==> src/rtl/keypad_pkg.sv <==
// Shared keypad definitions: key codes, one-hot column/row lines and emulator state encoding.
// Used by both the keypad scanner and the keypad emulator.
package keypad_pkg;

    localparam logic [2:0] KEY_100    = 3'b001;
    localparam logic [2:0] KEY_500    = 3'b010;
    localparam logic [2:0] KEY_CANDY  = 3'b101;
    localparam logic [2:0] KEY_CHANGE = 3'b110;
    localparam logic [2:0] KEY_CANCEL = 3'b111;

    localparam logic [2:0] COL_0 = 3'b001;
    localparam logic [2:0] COL_1 = 3'b010;
    localparam logic [2:0] COL_2 = 3'b100;

    localparam logic [3:0] ROW_0 = 4'b0001;
    localparam logic [3:0] ROW_1 = 4'b0010;
    localparam logic [3:0] ROW_2 = 4'b0100;
    localparam logic [3:0] ROW_3 = 4'b1000;

    typedef logic [2:0] state_t;

    localparam state_t StIdle      = 3'd0;
    localparam state_t StBounceIn  = 3'd1;
    localparam state_t StPress     = 3'd2;
    localparam state_t StBounceOut = 3'd3;
    localparam state_t StGap       = 3'd4;

    typedef struct packed {
        logic       valid;
        logic [2:0] col;
        logic [3:0] row;
    } key_map_t;

    function automatic key_map_t decode_key(input logic [2:0] code);
        key_map_t m;
        m = '{valid: 1'b1, col: 3'b000, row: 4'b0000};
        case (code)
            KEY_100:    begin m.col = COL_0; m.row = ROW_0; end
            KEY_500:    begin m.col = COL_1; m.row = ROW_1; end
            KEY_CANDY:  begin m.col = COL_0; m.row = ROW_3; end
            KEY_CHANGE: begin m.col = COL_2; m.row = ROW_3; end
            KEY_CANCEL: begin m.col = COL_1; m.row = ROW_3; end
            default:    m.valid = 1'b0;
        endcase
        return m;
    endfunction

endpackage

==> src/rtl/keypad_emulator_if.sv <==
// Scanner-to-emulator bundle: column drive, row return and the key request handshake.
interface keypad_emulator_if;

    logic [2:0] col;
    logic [3:0] row;
    logic       key_req;
    logic [2:0] key_code;
    logic       busy;
    logic       done;
    logic       err;

    modport master (
        output col, key_req, key_code,
        input  row, busy, done, err
    );

    modport slave (
        input  col, key_req, key_code,
        output row, busy, done, err
    );

endinterface

==> src/rtl/bounce_lfsr.sv <==
// 8-bit Fibonacci LFSR, x^8+x^6+x^5+x^4+1, reloads SEED on reset and steps while en is high.
module bounce_lfsr #(
    parameter logic [7:0] SEED = 8'hA5
) (
    input  logic       clk,
    input  logic       reset,
    input  logic       en,
    output logic [7:0] lfsr
);

    logic [7:0] lfsr_q;

    always_ff @(posedge clk or negedge reset) begin
        if (!reset) begin
            lfsr_q <= SEED;
        end else if (en) begin
            lfsr_q <= {lfsr_q[6:0], lfsr_q[7] ^ lfsr_q[5] ^ lfsr_q[4] ^ lfsr_q[3]};
        end
    end

    assign lfsr = lfsr_q;

endmodule

==> src/rtl/keypad_emulator.sv <==
// Keypad emulator: closes one matrix key per request for the column-scanning keypad reader.
// Define KEYPAD_BOUNCE_EN to add LFSR-driven bounce windows before and after the solid press.
module keypad_emulator
    import keypad_pkg::*;
#(
    parameter int unsigned PRESS_CYCLES  = 64,
    parameter int unsigned GAP_CYCLES    = 16,
    parameter int unsigned BOUNCE_CYCLES = 8,
    parameter logic [7:0]  LFSR_SEED     = 8'hA5
) (
    input logic              clk,
    input logic              reset,
    keypad_emulator_if.slave kp
);

    if (PRESS_CYCLES < 1 || PRESS_CYCLES > 65535) begin : g_bad_press
        $error("PRESS_CYCLES must be in 1..65535");
    end
    if (GAP_CYCLES < 1 || GAP_CYCLES > 65535) begin : g_bad_gap
        $error("GAP_CYCLES must be in 1..65535");
    end
    if (BOUNCE_CYCLES < 1 || BOUNCE_CYCLES > 255) begin : g_bad_bounce
        $error("BOUNCE_CYCLES must be in 1..255");
    end
    if (LFSR_SEED == 8'h00) begin : g_bad_seed
        $error("LFSR_SEED must be nonzero");
    end

    localparam logic [15:0] PressLast = 16'(PRESS_CYCLES - 1);
    localparam logic [15:0] GapLast   = 16'(GAP_CYCLES - 1);

    state_t      state_q, state_d;
    logic [15:0] cnt_q, cnt_d;
    logic [2:0]  tcol_q, tcol_d;
    logic [3:0]  trow_q, trow_d;
    logic        done_q, done_d;
    logic        err_q, err_d;
    logic        closed;
    key_map_t    map;

    assign map = decode_key(kp.key_code);

`ifdef KEYPAD_BOUNCE_EN
    localparam logic [15:0] BounceLast = 16'(BOUNCE_CYCLES - 1);
    localparam state_t      AfterIdle  = StBounceIn;
    localparam state_t      AfterPress = StBounceOut;

    logic [7:0] lfsr;

    bounce_lfsr #(
        .SEED (LFSR_SEED)
    ) u_lfsr (
        .clk   (clk),
        .reset (reset),
        .en    (1'b1),
        .lfsr  (lfsr)
    );

    // During bounce windows the contact follows the pseudo-random bit.
    assign closed = (state_q == StPress) ||
                    (((state_q == StBounceIn) || (state_q == StBounceOut)) && lfsr[0]);
`else
    localparam state_t AfterIdle  = StPress;
    localparam state_t AfterPress = StGap;

    assign closed = (state_q == StPress);
`endif

    always_comb begin
        state_d = state_q;
        cnt_d   = cnt_q + 16'd1;
        tcol_d  = tcol_q;
        trow_d  = trow_q;
        done_d  = 1'b0;
        err_d   = 1'b0;
        case (state_q)
            StIdle: begin
                cnt_d = '0;
                if (kp.key_req) begin
                    if (map.valid) begin
                        tcol_d  = map.col;
                        trow_d  = map.row;
                        state_d = AfterIdle;
                    end else begin
                        err_d = 1'b1;
                    end
                end
            end
            StPress: begin
                if (cnt_q == PressLast) begin
                    state_d = AfterPress;
                    cnt_d   = '0;
                end
            end
            StGap: begin
                if (cnt_q == GapLast) begin
                    state_d = StIdle;
                    cnt_d   = '0;
                    done_d  = 1'b1;
                end
            end
`ifdef KEYPAD_BOUNCE_EN
            StBounceIn: begin
                if (cnt_q == BounceLast) begin
                    state_d = StPress;
                    cnt_d   = '0;
                end
            end
            StBounceOut: begin
                if (cnt_q == BounceLast) begin
                    state_d = StGap;
                    cnt_d   = '0;
                end
            end
`endif
            default: begin
                state_d = StIdle;
                cnt_d   = '0;
            end
        endcase
    end

    always_ff @(posedge clk or negedge reset) begin
        if (!reset) begin
            state_q <= StIdle;
            cnt_q   <= '0;
            tcol_q  <= '0;
            trow_q  <= '0;
            done_q  <= 1'b0;
            err_q   <= 1'b0;
        end else begin
            state_q <= state_d;
            cnt_q   <= cnt_d;
            tcol_q  <= tcol_d;
            trow_q  <= trow_d;
            done_q  <= done_d;
            err_q   <= err_d;
        end
    end

    // tcol_q is one-hot or zero, so an exact match also rejects idle and non-one-hot columns.
    assign kp.row  = (closed && (kp.col == tcol_q)) ? trow_q : 4'b0000;
    assign kp.busy = (state_q != StIdle);
    assign kp.done = done_q;
    assign kp.err  = err_q;

endmodule

==> src/flat_wrapper.sv <==
// flat-port wrapper written by rule: the top's interface ports become plain ports
module keypad_emulator_flat import keypad_pkg::*;
#(
    parameter int unsigned PRESS_CYCLES  = 64,
    parameter int unsigned GAP_CYCLES    = 16,
    parameter int unsigned BOUNCE_CYCLES = 8,
    parameter logic [7:0]  LFSR_SEED     = 8'hA5
)
  (clk, reset, kp_col, kp_key_req, kp_key_code, kp_row, kp_busy, kp_done, kp_err);
  keypad_emulator_if kp_i ();
  input logic clk;
  input logic reset;
  input wire logic [$bits(kp_i.col)-1:0] kp_col;
  input wire logic [$bits(kp_i.key_req)-1:0] kp_key_req;
  input wire logic [$bits(kp_i.key_code)-1:0] kp_key_code;
  output wire logic [$bits(kp_i.row)-1:0] kp_row;
  output wire logic [$bits(kp_i.busy)-1:0] kp_busy;
  output wire logic [$bits(kp_i.done)-1:0] kp_done;
  output wire logic [$bits(kp_i.err)-1:0] kp_err;
  assign kp_i.col = kp_col;
  assign kp_i.key_req = kp_key_req;
  assign kp_i.key_code = kp_key_code;
  assign kp_row = kp_i.row;
  assign kp_busy = kp_i.busy;
  assign kp_done = kp_i.done;
  assign kp_err = kp_i.err;
  keypad_emulator #(.PRESS_CYCLES(PRESS_CYCLES), .GAP_CYCLES(GAP_CYCLES), .BOUNCE_CYCLES(BOUNCE_CYCLES), .LFSR_SEED(LFSR_SEED)) u_core (.clk(clk), .reset(reset), .kp(kp_i));
endmodule
==> config.mk <==
export PLATFORM = ihp-sg13g2
export DESIGN_NAME = keypad_emulator_flat
export DESIGN_NICKNAME = d
export VERILOG_FILES = /design/src/rtl/keypad_pkg.sv /design/src/rtl/keypad_emulator_if.sv /design/src/rtl/bounce_lfsr.sv /design/src/rtl/keypad_emulator.sv /design/src/flat_wrapper.sv
export SDC_FILE = /design/constraint.sdc
export NUM_CORES = 1
export LEC_CHECK = 0
export BUFFER_PORTS_ARGS = -buffer_cell sg13g2_buf_4
export CORE_MARGIN = 25
export CORE_UTILIZATION = 25
export CTS_CLUSTER_SIZE = 4
export DETAILED_ROUTE_END_ITERATION = 8
export PLACE_DENSITY_LB_ADDON = 0.2
export SYNTH_ARGS = -nofsm -noshare
export SYNTH_HDL_FRONTEND = slang
export SYNTH_HIERARCHICAL = 1
export SYNTH_SLANG_ARGS = --single-unit
==> constraint.sdc <==
create_clock -name clk -period 1.05 [get_ports clk]
set_input_delay 0 -clock clk [delete_from_list [all_inputs] [get_ports clk]]
set_output_delay 0 -clock clk [all_outputs]
set_load 0.05 [all_outputs]
# After elaboration in Yosys (flattened, before gate mapping)
# Index checks and enable logic that the tools add are counted.
totals:
  regBits: 28
  out_inout_bits: 7
  wordCells: 43
classes:
  n_addsub: 1
  n_eq_ne: 14
  n_mux: 16
  reduce_logical: 6
op_table:
  columns: ["cell", "count"]
  rows:
  - ["$pmux W7 S5", 1]
  - ["$mux W16", 2]
  - ["$pmux W16 S2", 1]
  - ["$add A16 B1 Y16 const B", 1]
  - ["$eq A16 B4 Y1 const B", 1]
  - ["$eq A16 B6 Y1 const B", 1]
  - ["$eq A3 B3 Y1 const B", 4]
  - ["$mux W3", 4]
  - ["$pmux W3 S3", 1]
  - ["$eq A3 B2 Y1 const B", 2]
  - ["$mux W1", 6]
  - ["$reduce_or A5 Y1", 1]
  - ["$mux W4", 1]
  - ["$ne A2 B1 Y1 const B", 2]
  - ["$ne A2 B2 Y1 const B", 2]
  - ["$reduce_and A4 Y1", 1]
  - ["$eq A3 B1 Y1 const B", 1]
  - ["$eq A3 B3 Y1", 1]
  - ["$logic_not A3 Y1", 1]
  - ["$reduce_and A3 Y1", 1]
  - ["$reduce_bool A3 Y1", 1]
  - ["$logic_and A1 B1 Y1", 1]

# Depth between registers and ports, before layout
# Gate-level depths: netlist (run 1).
depth:
  depth_word: 6
  ltp_mapped: 6
  ltp_nobuf: 4

# Worst setup path after synthesis (run 1)
# Ideal clock, no wire load.
synth_path:
  kind: "flip-flop to flip-flop"
  from: "reg u_core.cnt_q[1]"
  to: "reg u_core.cnt_q[10]"
  arrival_ps: 877
  required_time_ps: 924
  slack_ps: 47
  path_stages_with_launch: 7
  path_buffers: 2
  path_cell_list: "dfrbpq_1 -> and4_1 -> buf_8 -> nand4_1 -> buf_4 -> or3_1 -> a21oi_1"
synth_between:
  elab_chain_cells: 3
  word_cells_on_any_way: 6
synth_lines:
  columns: ["element", "line_no", "source"]
  rows:
  - ["start, declared", "keypad_emulator.sv:33", "logic [15:0] cnt_q, cnt_d;"]
  - ["start signal, assigned", "keypad_emulator.sv:133", "cnt_q <= cnt_d;"]
  - ["$add A16 B1 Y16, or another cell as far along", "keypad_emulator.sv:71", "cnt_d = cnt_q + 16'd1;"]
  - ["$mux W16 (on tied branches)", "keypad_emulator.sv:96, keypad_emulator.sv:90", null]
  - ["$pmux W16 S2 *", "keypad_emulator.sv:76", "case (state_q)"]
  - ["via u_core.cnt_d[10]", "keypad_emulator.sv:33", null]
# Mark *: on every way through the listed nets, which the timed path passes. The rest lies on a longest branch.
# A chain may end at the register's enable or synchronous reset.

# Worst setup path in the final report (run 1)
layout_path:
  from: "reg u_core.cnt_q[3]"
  to: "reg u_core.cnt_q[15]"
# The elaborated chain is that of the path after synthesis.

==> run metrics, run 1 <==
status=finished clean; Final HPWL DP=3650 um; area grow syn2layout=23.8%; Crit Path Max Fanout=3; CP Launch Point=u_core/cnt_q[3]; Post-Syn Nets=159; syn avg cell area=16.6 um2; largest net degree at the start of global routing=9; First DRT Iteration DRCs=41; Max stage delay on crit path=0.19 ns; Core Area=9340 um2; Fin Setup TNS=0 ns; first-pass iteration count of the detailed router=4; layout net count=206; final hold violations=0; RR Startpoint=u_core/cnt_q[3]; # rows=25; CP delay by family, top=simple AND/OR/NAND/NOR gates; die height=150 um; clock sinks=26; clock latency on the worst-skew pair=0.19 ns; fin util=32.9%; CTS buffer count=5; Initial Utilization=26.6%; max-cap violations=0; Worst Setup End Kind=register; mapped cell area=2490 um2; peak supply drop=5.21 mV; io pins=16; unrepaired setup endpoints after global routing=yes; worst slew pin tran=0.231 ns; RR Endpoint=u_core/cnt_q[15]; CP Buf/Inv Count=2; Vias/cell=6.05; TritonCTS clock tree=built; ant diodes=0; commonest non-fill, non-tap cells in the layout=buf_1 (25), dfrbpq_1 (19), buf_4 (17); critical path cell sequence=buf_1, nand4_1, buf_4, nor4_1, xnor2_1, nor2_1; Clock Pin Slew Worst Setup and Hold Paths=0.05 ns; PortBufs=14; total grt overflow=0; GP Congestion=0.508; Netlist cell types=28; CP Data Arrival Time=1.08 ns; WL/cell=23.9 um; max-slew violation count=0; Tapcells=0; worst hold path type=in -> async; critical path depth=6; cells after synthesis=150; fin crit period=1.00 ns; Vias=1191; Worst setup SP type=register; synth warn=4; Die Width=150 um; Design Power=1.77 mW; first-pass GRT wire length=7560 um; initial antenna violation count=0; max-fanout violation count=0; pwr/cell area=575 nW/um2; slowest CP cell=dfrbpq_1; Worst Setup EP=u_core/cnt_q[15]; share of cells above drive strength 1=19.8%; Synth Register Bits=26; total global routing track utilization=3.03%; R2R cell count=6; P_leak=404 nW; # setup viols final=0; Tcrit/Tclk final=95.4%; root buf cell=buf_4; achievable frequency=0.998 GHz; WL final=4700 um; critical path type=reg -> reg; Rel. slew slack=90.8%; htree depth=2; vias in the first global route=1247; ANT nets after route=0; Die ar.=22400 um2; worst clock skew=0.00263 ns; drt drc=0; leading cell type in the layout, fill and taps excluded=buf_1; placed cells=181; post-synthesis sequential area ratio=51.2%; Layout Cells excl Fill=197; reg2reg setup slack=0.05 ns; CP required=1.13 ns; Clock Path Buffers=2
## cells in the mapped netlist (all sizes together)
cell	n	share of area, %
and3	1	0.51
nor2b	7	2.6
xnor2	5	2.9
nand3b	2	1.0
or4	1	0.58
mux2	2	1.5
nand2	13	3.8
tielo	1	0.29
a21oi	10	3.6
and4	1	0.58
nor2	16	4.7
xor2	7	4.1
nor4	7	3.1
o21ai	11	4.0
dfrbpq	26	51
or3	4	2.0
nand2b	2	0.73
nand3	7	2.6
a221oi	1	0.58
nor3	1	0.36
buf	4	2.1
or2	1	0.36
and2	6	2.2
nand4	5	2.2
a22oi	2	0.87
inv	7	1.5
## state kept, by name (all words and copies together), names as in the netlist
| register | flops |
|---|---|
| u_core/kp.err | 1 |
| u_core/trow_q | 3 |
| u_core/state_q | 2 |
| u_core/kp.done | 1 |
| u_core/cnt_q | 16 |
| u_core/tcol_q | 3 |
## where the power goes
part,switching [mW],internal (mW)
Sequential,0.000799,1.31
Combinational,0.0352,0.0294
Clock,0.211,0.182
Total,0.247,1.52
## through the flow
step	area (um2)	hold slack (ns)	setup WS (ns)
finish	3080	0.0113	0.0484
global route	3080	0.00239	-0.0566
CTS	2970	0.0116	0.00337
detailed placement	2790	0.187	-0.0265
global placement	2790	0.184	0.0336
floorplan	2490	0.0814	0.0467
## how the worst min path moves through the flow
stage                   startpoint          endpoint  slack [ns]
finish                       reset   u_core/cnt_q[6]        0.01
global placement    kp_key_code[1]  u_core/tcol_q[0]        0.18
detailed placement  kp_key_code[1]  u_core/trow_q[0]        0.19
CTS                          reset   u_core/cnt_q[6]        0.01
floorplan           kp_key_code[1]  u_core/trow_q[0]        0.08
global route                 reset     u_core/kp.err       0.002
## kinds of logic after synthesis
group	after synthesis	synth area share (%)
muxes	2	1.46
AOI/OAI and AO/OA	24	9.12
and+or+nand+nor	74	27.2
DFF	26	51.2
xor gates and xnor gates	12	7.01
other	1	0.292
buffers and inverters	11	3.65
## layer usage
metal	global-route usage [%]	vias to the layer above	wire, um
Metal5	0	-	0
Metal4	0	0	79
Metal3	4.96	24	2090
Metal2	7.43	533	2530
Metal1	-	634	-
## layout make-up
cell class              count  area [um2]
fillers                   631        6270
flip-flops and latches     26        1290
multi-input cells         112        1180
repair buffers             44         477
clock buffers               5        72.6
inverters                   7        38.1
clock inverters             2        10.9
tie cells                   1        7.26
## what timing repair did
action / in CTS / in global routing
pin swaps: 3 / 10
endpoints found under the setup margin: 11 / 15
hold endpoints to repair: 4 / 0
gates resized for setup: 5 / 17
gates cloned: 0 / 0
setup buffers: 3 / 4
hold buffers: 2 / 0
(Power assumes the default switching activity.)
==> run 2: changes to the inputs <==
ABC_AREA = 1   (was default)
TNS_END_PERCENT = 20   (was default)
clock period = 0.9 ns   (was 1.05 ns; I/O delays follow)
==> run 2 against run 1 <==
Effect of this change:
- via count decreased by 7.5%
- first-iteration DRC count increased by 9.8%
- sequential share of layout area decreased by 0.20 points
- critical path depth grew 3
- final area down 0.24%
- largest cell class unchanged
- synthesized cell count shrank 4.0%
- the flow now finishes with violations (negative setup slack)
- global-route usage fell by 0.13 points
- die area fell by 6.0%
- critical path type unchanged
- clock power is 22% higher
- non-clock buffer count grew 22
==> run metrics, run 2 <==
layout net count=223 (was 206); global routing usage on Metal2=6.37% (was 7.43%); Metal3 wire len=1910 um (was 2090 um); PortBufs=14 (unchanged); cells after synthesis=144 (was 150); # setup viols final=18 (was 0); top flop regs=u_core/cnt_q (16), u_core/tcol_q (3), u_core/trow_q (3) (unchanged); Compound-Gate Fraction of Synth Area=6.09% (was 9.12%); placed cells=197 (was 181); Die Width=145 um (was 150 um); most used cell, CP=nor3_2; status=complete, but fails checks (was finished clean); achievable frequency=0.796 GHz (was 0.998 GHz); violated checks=negative setup slack; share of cells above drive strength 1=26.0% (was 19.8%); Synth Register Bits=26 (unchanged); Logic pwr share=25.3% (was 3.6%); most frequent cells after synthesis=nor2_1 (28), dfrbpq_1 (26), inv_1 (23) (was dfrbpq_1 (26), nor2_1 (16), nand2_1 (13)); peak supply drop=6.02 mV (was 5.21 mV); first-pass iteration count of the detailed router=4 (unchanged); Tcrit/Tclk final=140% (was 95.4%); post-synthesis simple-gate area fraction=28.8% (was 27.2%); htree depth=2 (unchanged); routing usage on Metal4=0% (unchanged); critical path type=reg -> reg (unchanged); Synth area leader=dfrbpq_1 (unchanged); Metal4 WL=38 um (was 79 um); CTS buffer count=5 (unchanged); XOR/XNOR Fraction of Synth Area=1.28% (was 7.01%); WL/cell=19.2 um (was 23.9 um); synth warn=4 (unchanged); syn avg cell area=15.7 um2 (was 16.6 um2); Largest register FFs=16 (unchanged); Post-synth top flop=dfrbpq_1 (unchanged); P_leak=354 nW (was 404 nW); Metal2 WL=2190 um (was 2530 um); Synth top area share=56.3% (was 51.2%); max-slew violation count=0 (unchanged); Initial Utilization=26.4% (was 26.6%); max-cap violations=0 (unchanged); TritonCTS clock tree=built (unchanged); Fin Setup TNS=-3.09 ns (was 0 ns); combinational family with the most area after synthesis=simple AND/OR/NAND/NOR gates (unchanged); Worst setup SP type=register (unchanged); Clock Pin Slew Worst Setup and Hold Paths=0.05 ns (about the same); unrepaired setup endpoints after global routing=yes (unchanged); CP delay by family, top=simple AND/OR/NAND/NOR gates (unchanged); DP Worst Slack=-0.347 ns (was -0.0265 ns); worst setup margin=-0.357 ns (was 0.0484 ns); slowest CP cell=dfrbpq_2 (was dfrbpq_1); Die ar.=21100 um2 (was 22400 um2); total grt overflow=0 (unchanged); first-pass GRT wire length=7030 um (was 7560 um); Sw Share=24.4% (was 14.0%); critical path cell sequence=nand2_2, nor3_2, nand4_1, nor3_2, nand4_1, nor3_2, nand2_2, nand2b_2, nor2b_2 (was buf_1, nand4_1, buf_4, nor4_1, xnor2_1, nor2_1); largest net degree at the start of global routing=9 (unchanged); Clock power frac=14.9% (was 22.2%); initial antenna violation count=0 (unchanged); # rows=24 (was 25); Max stage delay on crit path=0.20 ns (was 0.19 ns); CP required=0.98 ns (was 1.13 ns); io pins=16 (unchanged); post-synthesis mux area share=0.801% (was 1.46%); register share of total power=59.8% (was 74.1%); Netlist cell types=26 (was 28); pwr/cell area=1050 nW/um2 (was 575 nW/um2); Reg with most FFs=u_core/cnt_q (unchanged); post-synthesis sequential area ratio=56.3% (was 51.2%); mapped cell area=2260 um2 (was 2490 um2); leading cell type in the layout, fill and taps excluded=buf_1 (unchanged); worst clock skew=0.00680 ns (was 0.00263 ns); First DRT Iteration DRCs=45 (was 41); total global routing track utilization=2.89% (was 3.03%); max-fanout violation count=0 (unchanged); Rel. slew slack=90.5% (was 90.8%); worst hold path type=in -> reg (was in -> async); fin crit period=1.26 ns (was 1.00 ns); grt Metal3 use=5.29% (was 4.96%); fillers=581 (was 631); largest cells by area after synthesis=dfrbpq_1 (56%), nor2_1 (9.0%), nor3_1 (6.0%) (was dfrbpq_1 (51%), nor2_1 (4.7%), xor2_1 (4.1%)); ANT nets after route=0 (unchanged); vias in the first global route=1206 (was 1247); Core Area=8580 um2 (was 9340 um2); Tapcells=0 (unchanged); final hold violations=0 (unchanged); die height=145 um (was 150 um); Worst Setup End Kind=register (unchanged); global-route layer with the greatest usage=Metal2 (unchanged); CP Data Arrival Time=1.34 ns (was 1.08 ns); CP Buf/Inv Count=0 (was 2); Internal=2.43 mW (was 1.52 mW); net switching power figure=785 uW (was 247 uW); ant diodes=0 (unchanged); root buf cell=buf_4 (unchanged); clock sinks=26 (unchanged); Final HPWL DP=3280 um (was 3650 um); count leader, synth=nor2_1 (was dfrbpq_1); Vias/cell=5.13 (was 6.05); area occupied by multi-input gates=907 um2 (was 1180 um2); worst slew pin tran=0.237 ns (was 0.231 ns); WL final=4140 um (was 4700 um); clock latency on the worst-skew pair=0.20 ns (was 0.19 ns); Post-Syn Nets=153 (was 159); area grow syn2layout=35.6% (was 23.8%); Crit Path Max Fanout=4 (was 3); drt drc=0 (unchanged); Clock Path Buffers=2 (unchanged); register area=1280 um2 (was 1290 um2); Layout Cells excl Fill=215 (was 197); commonest non-fill, non-tap cells in the layout=buf_1 (44), dfrbpq_1 (24), inv_1 (20), nor2_1 (20), buf_4 (18) (was buf_1 (25), dfrbpq_1 (19), buf_4 (17)); GP Congestion=0.478 (was 0.508); Vias=1102 (was 1191)
## run 2: worst min-delay path, cell delays in order
cell,delay [ns]
buf_4,0.07
nand3b_1,0.07
o21ai_1,0.05
## run 2: area by class of cell
type	count	share of cell area (%)
Inverter	23	4.49
Timing Repair Buffer	66	21.2
Clock buffer	6	2.60
Sequential cell	26	41.6
Tie cell	1	0.236
Multi-Input combinational cell	91	29.6
Clock inverter	2	0.355
## run 2: kinds of logic after synthesis
logic type                count (synthesis)
other                                     1
buffers and inverters                    26
AOI/OAI and AO/OA                        15
muxes                                     1
xor gates and xnor gates                  2
and+or+nand+nor                          73
DFF                                      26
## run 2: metrics by stage
stage	area (um2)	hold WS [ns]	utilization, %	total power, mW
2_1_floorplan	2270	0.0970	-	2.36
3_3_place_gp	2750	0.194	32.1	2.65
3_5_place_dp	2750	0.198	32.1	2.68
4_1_cts	2930	0.0222	34.2	3.18
5_1_grt	3070	0.0282	35.8	3.41
6_report	3070	0.0311	35.8	3.22
## run 2: metal layers
metal / share of wire [%] / up-vias
Metal5: 0 / -
Metal4: 0.92 / 0
Metal3: 46 / 8
Metal2: 53 / 470
Metal1: - / 624
## run 2: timing repair
| item | 4_1_cts | 5_1_grt |
|---|---|---|
| hold buffers | 2 | 0 |
| endpoints found under the hold margin | 3 | 0 |
| gates resized for setup | 8 | 24 |
| setup buffers | 6 | 4 |
| cloned | 0 | 0 |
| endpoints found under the setup margin | 27 | 28 |
| pin swaps | 1 | 4 |
## run 2: final timing paths
| check | startpoint | endpoint | slack, ns | cells after the start |
|---|---|---|---|---|
| setup / recovery | u_core/cnt_q[1] | u_core/cnt_q[15] | -0.36 | 9 |
| hold / removal | kp_key_code[2] | u_core/trow_q[0] | 0.03 | 3 |
| setup reg to reg | u_core/cnt_q[1] | u_core/cnt_q[15] | -0.36 | 9 |
| hold reg to reg | u_core/trow_q[3] | u_core/trow_q[3] | 0.32 | 2 |
| max in group asynchronous | reset | u_core/kp.done | 0.24 | 3 |
| min in group asynchronous | reset | u_core/trow_q[3] | 0.37 | 2 |
## run 2: power by group through the flow
stage	logic, mW	registers [mW]	clock network, mW
CTS	0.762	1.92	0.497
detailed placement	0.733	1.94	0
floorplan	0.418	1.94	0
finish	0.814	1.92	0.479
global route	0.934	1.94	0.542
global placement	0.711	1.94	0
==> run 3: changes to the inputs <==
CORE_UTILIZATION = 51   (was 25)
MAX_ROUTING_LAYER = Metal4   (was default)
==> run 3 against run 2 <==
Effect of this change:
- the run still ends with negative setup slack unresolved
- sequential share of layout area hardly changed
- flip-flop and latch count stayed put
- via count is 6.2% higher
- die area is 35% lower
- largest power group unchanged
- highest routed layer unchanged
==> run metrics, run 3 (synthesis gave the netlist of run 2 again) <==
Largest register FFs=16 (unchanged); area grow syn2layout=36.2% (was 35.6%); Fin Setup TNS=-3.24 ns (was -3.09 ns); WL/cell=20.3 um (was 19.2 um); worst setup margin=-0.385 ns (was -0.357 ns); Final HPWL DP=3140 um (was 3280 um); max-fanout violation count=0 (unchanged); CP Data Arrival Time=1.38 ns (was 1.34 ns); worst hold path type=in -> reg (unchanged); peak supply drop=13.0 mV (was 6.02 mV); critical path cell sequence=nand2_2, nor3_2, nand4_1, nor3_2, nand4_1, nor3_2, nand2_2, nand2b_2, nor2b_2 (unchanged); slowest CP cell=dfrbpq_2 (unchanged); Tapcells=0 (unchanged); Clock Pin Slew Worst Setup and Hold Paths=0.07 ns (was 0.05 ns); PortBufs=14 (unchanged); Die ar.=13600 um2 (was 21100 um2); unrepaired setup endpoints after global routing=yes (unchanged); # setup viols final=18 (unchanged); io pins=16 (unchanged); critical path type=reg -> reg (unchanged); first-pass iteration count of the detailed router=4 (unchanged); status=complete, but fails checks (unchanged); P_leak=91.1 nW (was 354 nW); first-pass GRT wire length=7050 um (was 7030 um); achievable frequency=0.778 GHz (was 0.796 GHz); First DRT Iteration DRCs=89 (was 45); most used cell, CP=nor3_2 (unchanged); top flop regs=u_core/cnt_q (16), u_core/tcol_q (3), u_core/trow_q (3) (unchanged); final hold violations=0 (unchanged); total grt overflow=0 (unchanged); worst clock skew=0.00594 ns (was 0.00680 ns); clock latency on the worst-skew pair=0.21 ns (was 0.20 ns); Crit Path Max Fanout=4 (unchanged); drt drc=0 (unchanged); Core Area=4230 um2 (was 8580 um2); ANT nets after route=0 (unchanged); leading cell type in the layout, fill and taps excluded=buf_1 (unchanged); max-slew violation count=0 (unchanged); Worst setup SP type=register (unchanged); Worst Setup End Kind=register (unchanged); die height=117 um (was 145 um); total global routing track utilization=6.29% (was 2.89%); pwr/cell area=1020 nW/um2 (was 1050 nW/um2); Initial Utilization=53.6% (was 26.4%); vias in the first global route=1192 (was 1206); Vias=1170 (was 1102); CTS buffer count=5 (unchanged); commonest non-fill, non-tap cells in the layout=buf_1 (41), dfrbpq_1 (20), nor2_1 (18) (was buf_1 (44), dfrbpq_1 (24), inv_1 (20), nor2_1 (20), buf_4 (18)); initial antenna violation count=0 (unchanged); root buf cell=buf_2 (was buf_4); Tcrit/Tclk final=143% (was 140%); clock sinks=26 (unchanged); Rel. slew slack=90.9% (was 90.5%); max-cap violations=0 (unchanged); Design Power=3.15 mW (was 3.22 mW); Vias/cell=5.47 (was 5.13); largest net degree at the start of global routing=9 (unchanged); htree depth=2 (unchanged); TritonCTS clock tree=built (unchanged); CP required=1.00 ns (was 0.98 ns); Reg with most FFs=u_core/cnt_q (unchanged); WL final=4350 um (was 4140 um); layout net count=223 (unchanged); violated checks=negative setup slack (unchanged); fin util=73.0% (was 35.8%); worst slew pin tran=0.228 ns (was 0.237 ns); fin crit period=1.29 ns (was 1.26 ns); GP Congestion=0.588 (was 0.478); ant diodes=0 (unchanged); Clock Path Buffers=2 (unchanged); Max stage delay on crit path=0.21 ns (was 0.20 ns); share of cells above drive strength 1=32.7% (was 26.0%); Die Width=117 um (was 145 um); # rows=17 (was 24)
-- run 3: changes by cell type in the layout (fill, tap and decap cells not counted), sizes merged --
cell,delta
dlygate4sd3,+1
buf,-2
-- run 3: critical path, delay by kind of cell (launching register included) --
family / cells / cell delay (ns)
and+or+nand+nor: 9 / 0.97
DFF: 1 / 0.21
-- run 3: metrics by stage --
stage | hold WS (ns) | instances | worst slack, ns | area, um2
after detailed placement | 0.202 | 202 | -0.360 | 2790
after global routing | 0.0127 | 214 | -0.486 | 3080
after CTS | 0.00846 | 213 | -0.368 | 2980
final | 0.0275 | 214 | -0.385 | 3080
after global placement | 0.203 | 202 | -0.282 | 2790
after floorplan | 0.0970 | 144 | -0.442 | 2270
-- run 3: routing by layer --
layer / up-vias / GRT usage (%) / wire length (um) / share of wire, %
Metal1: 624 / - / - / -
Metal2: 497 / 12.2 / 2400 / 55
Metal3: 49 / 6.53 / 1710 / 39
Metal4: 0 / 0.101 / 244 / 5.6
Metal5: - / - / 0 / 0
-- run 3: final cells by class --
class,count,area [um2]
clock buffer,5,45.4
inverter,23,143
sequential,26,1280
multi-input combinational,91,947
fill,201,1140
tie,1,7.26
clock inverter,2,10.9
timing repair buffer,66,646
-- run 3: worst paths after layout --
kind / startpoint / end / slack [ns] / cells past startpoint
hold / removal: kp_key_code[0] / u_core/trow_q[1] / 0.03 / 4
setup / recovery: u_core/cnt_q[1] / u_core/cnt_q[15] / -0.39 / 9
min in group asynchronous: reset / u_core/state_q[1] / 0.36 / 2
hold reg to reg: u_core/trow_q[1] / u_core/trow_q[1] / 0.32 / 2
max in group asynchronous: reset / u_core/cnt_q[5] / 0.24 / 3
setup reg to reg: u_core/cnt_q[1] / u_core/cnt_q[15] / -0.39 / 9
-- run 3: where the power goes --
group / internal [mW] / switching (mW) / total (mW)
Sequential: 1.87 / 0.0663 / 1.93
Clock: 0.119 / 0.237 / 0.356
Combinational: 0.364 / 0.495 / 0.859
-- run 3: repair_timing --
| action | in CTS | in global routing |
|---|---|---|
| setup buffers | 3 | 2 |
| endpoints found under the setup margin | 25 | 28 |
| pin swaps | 3 | 8 |
| hold endpoints to repair | 6 | 1 |
| hold buffers | 2 | 1 |
| gates resized for setup | 17 | 28 |
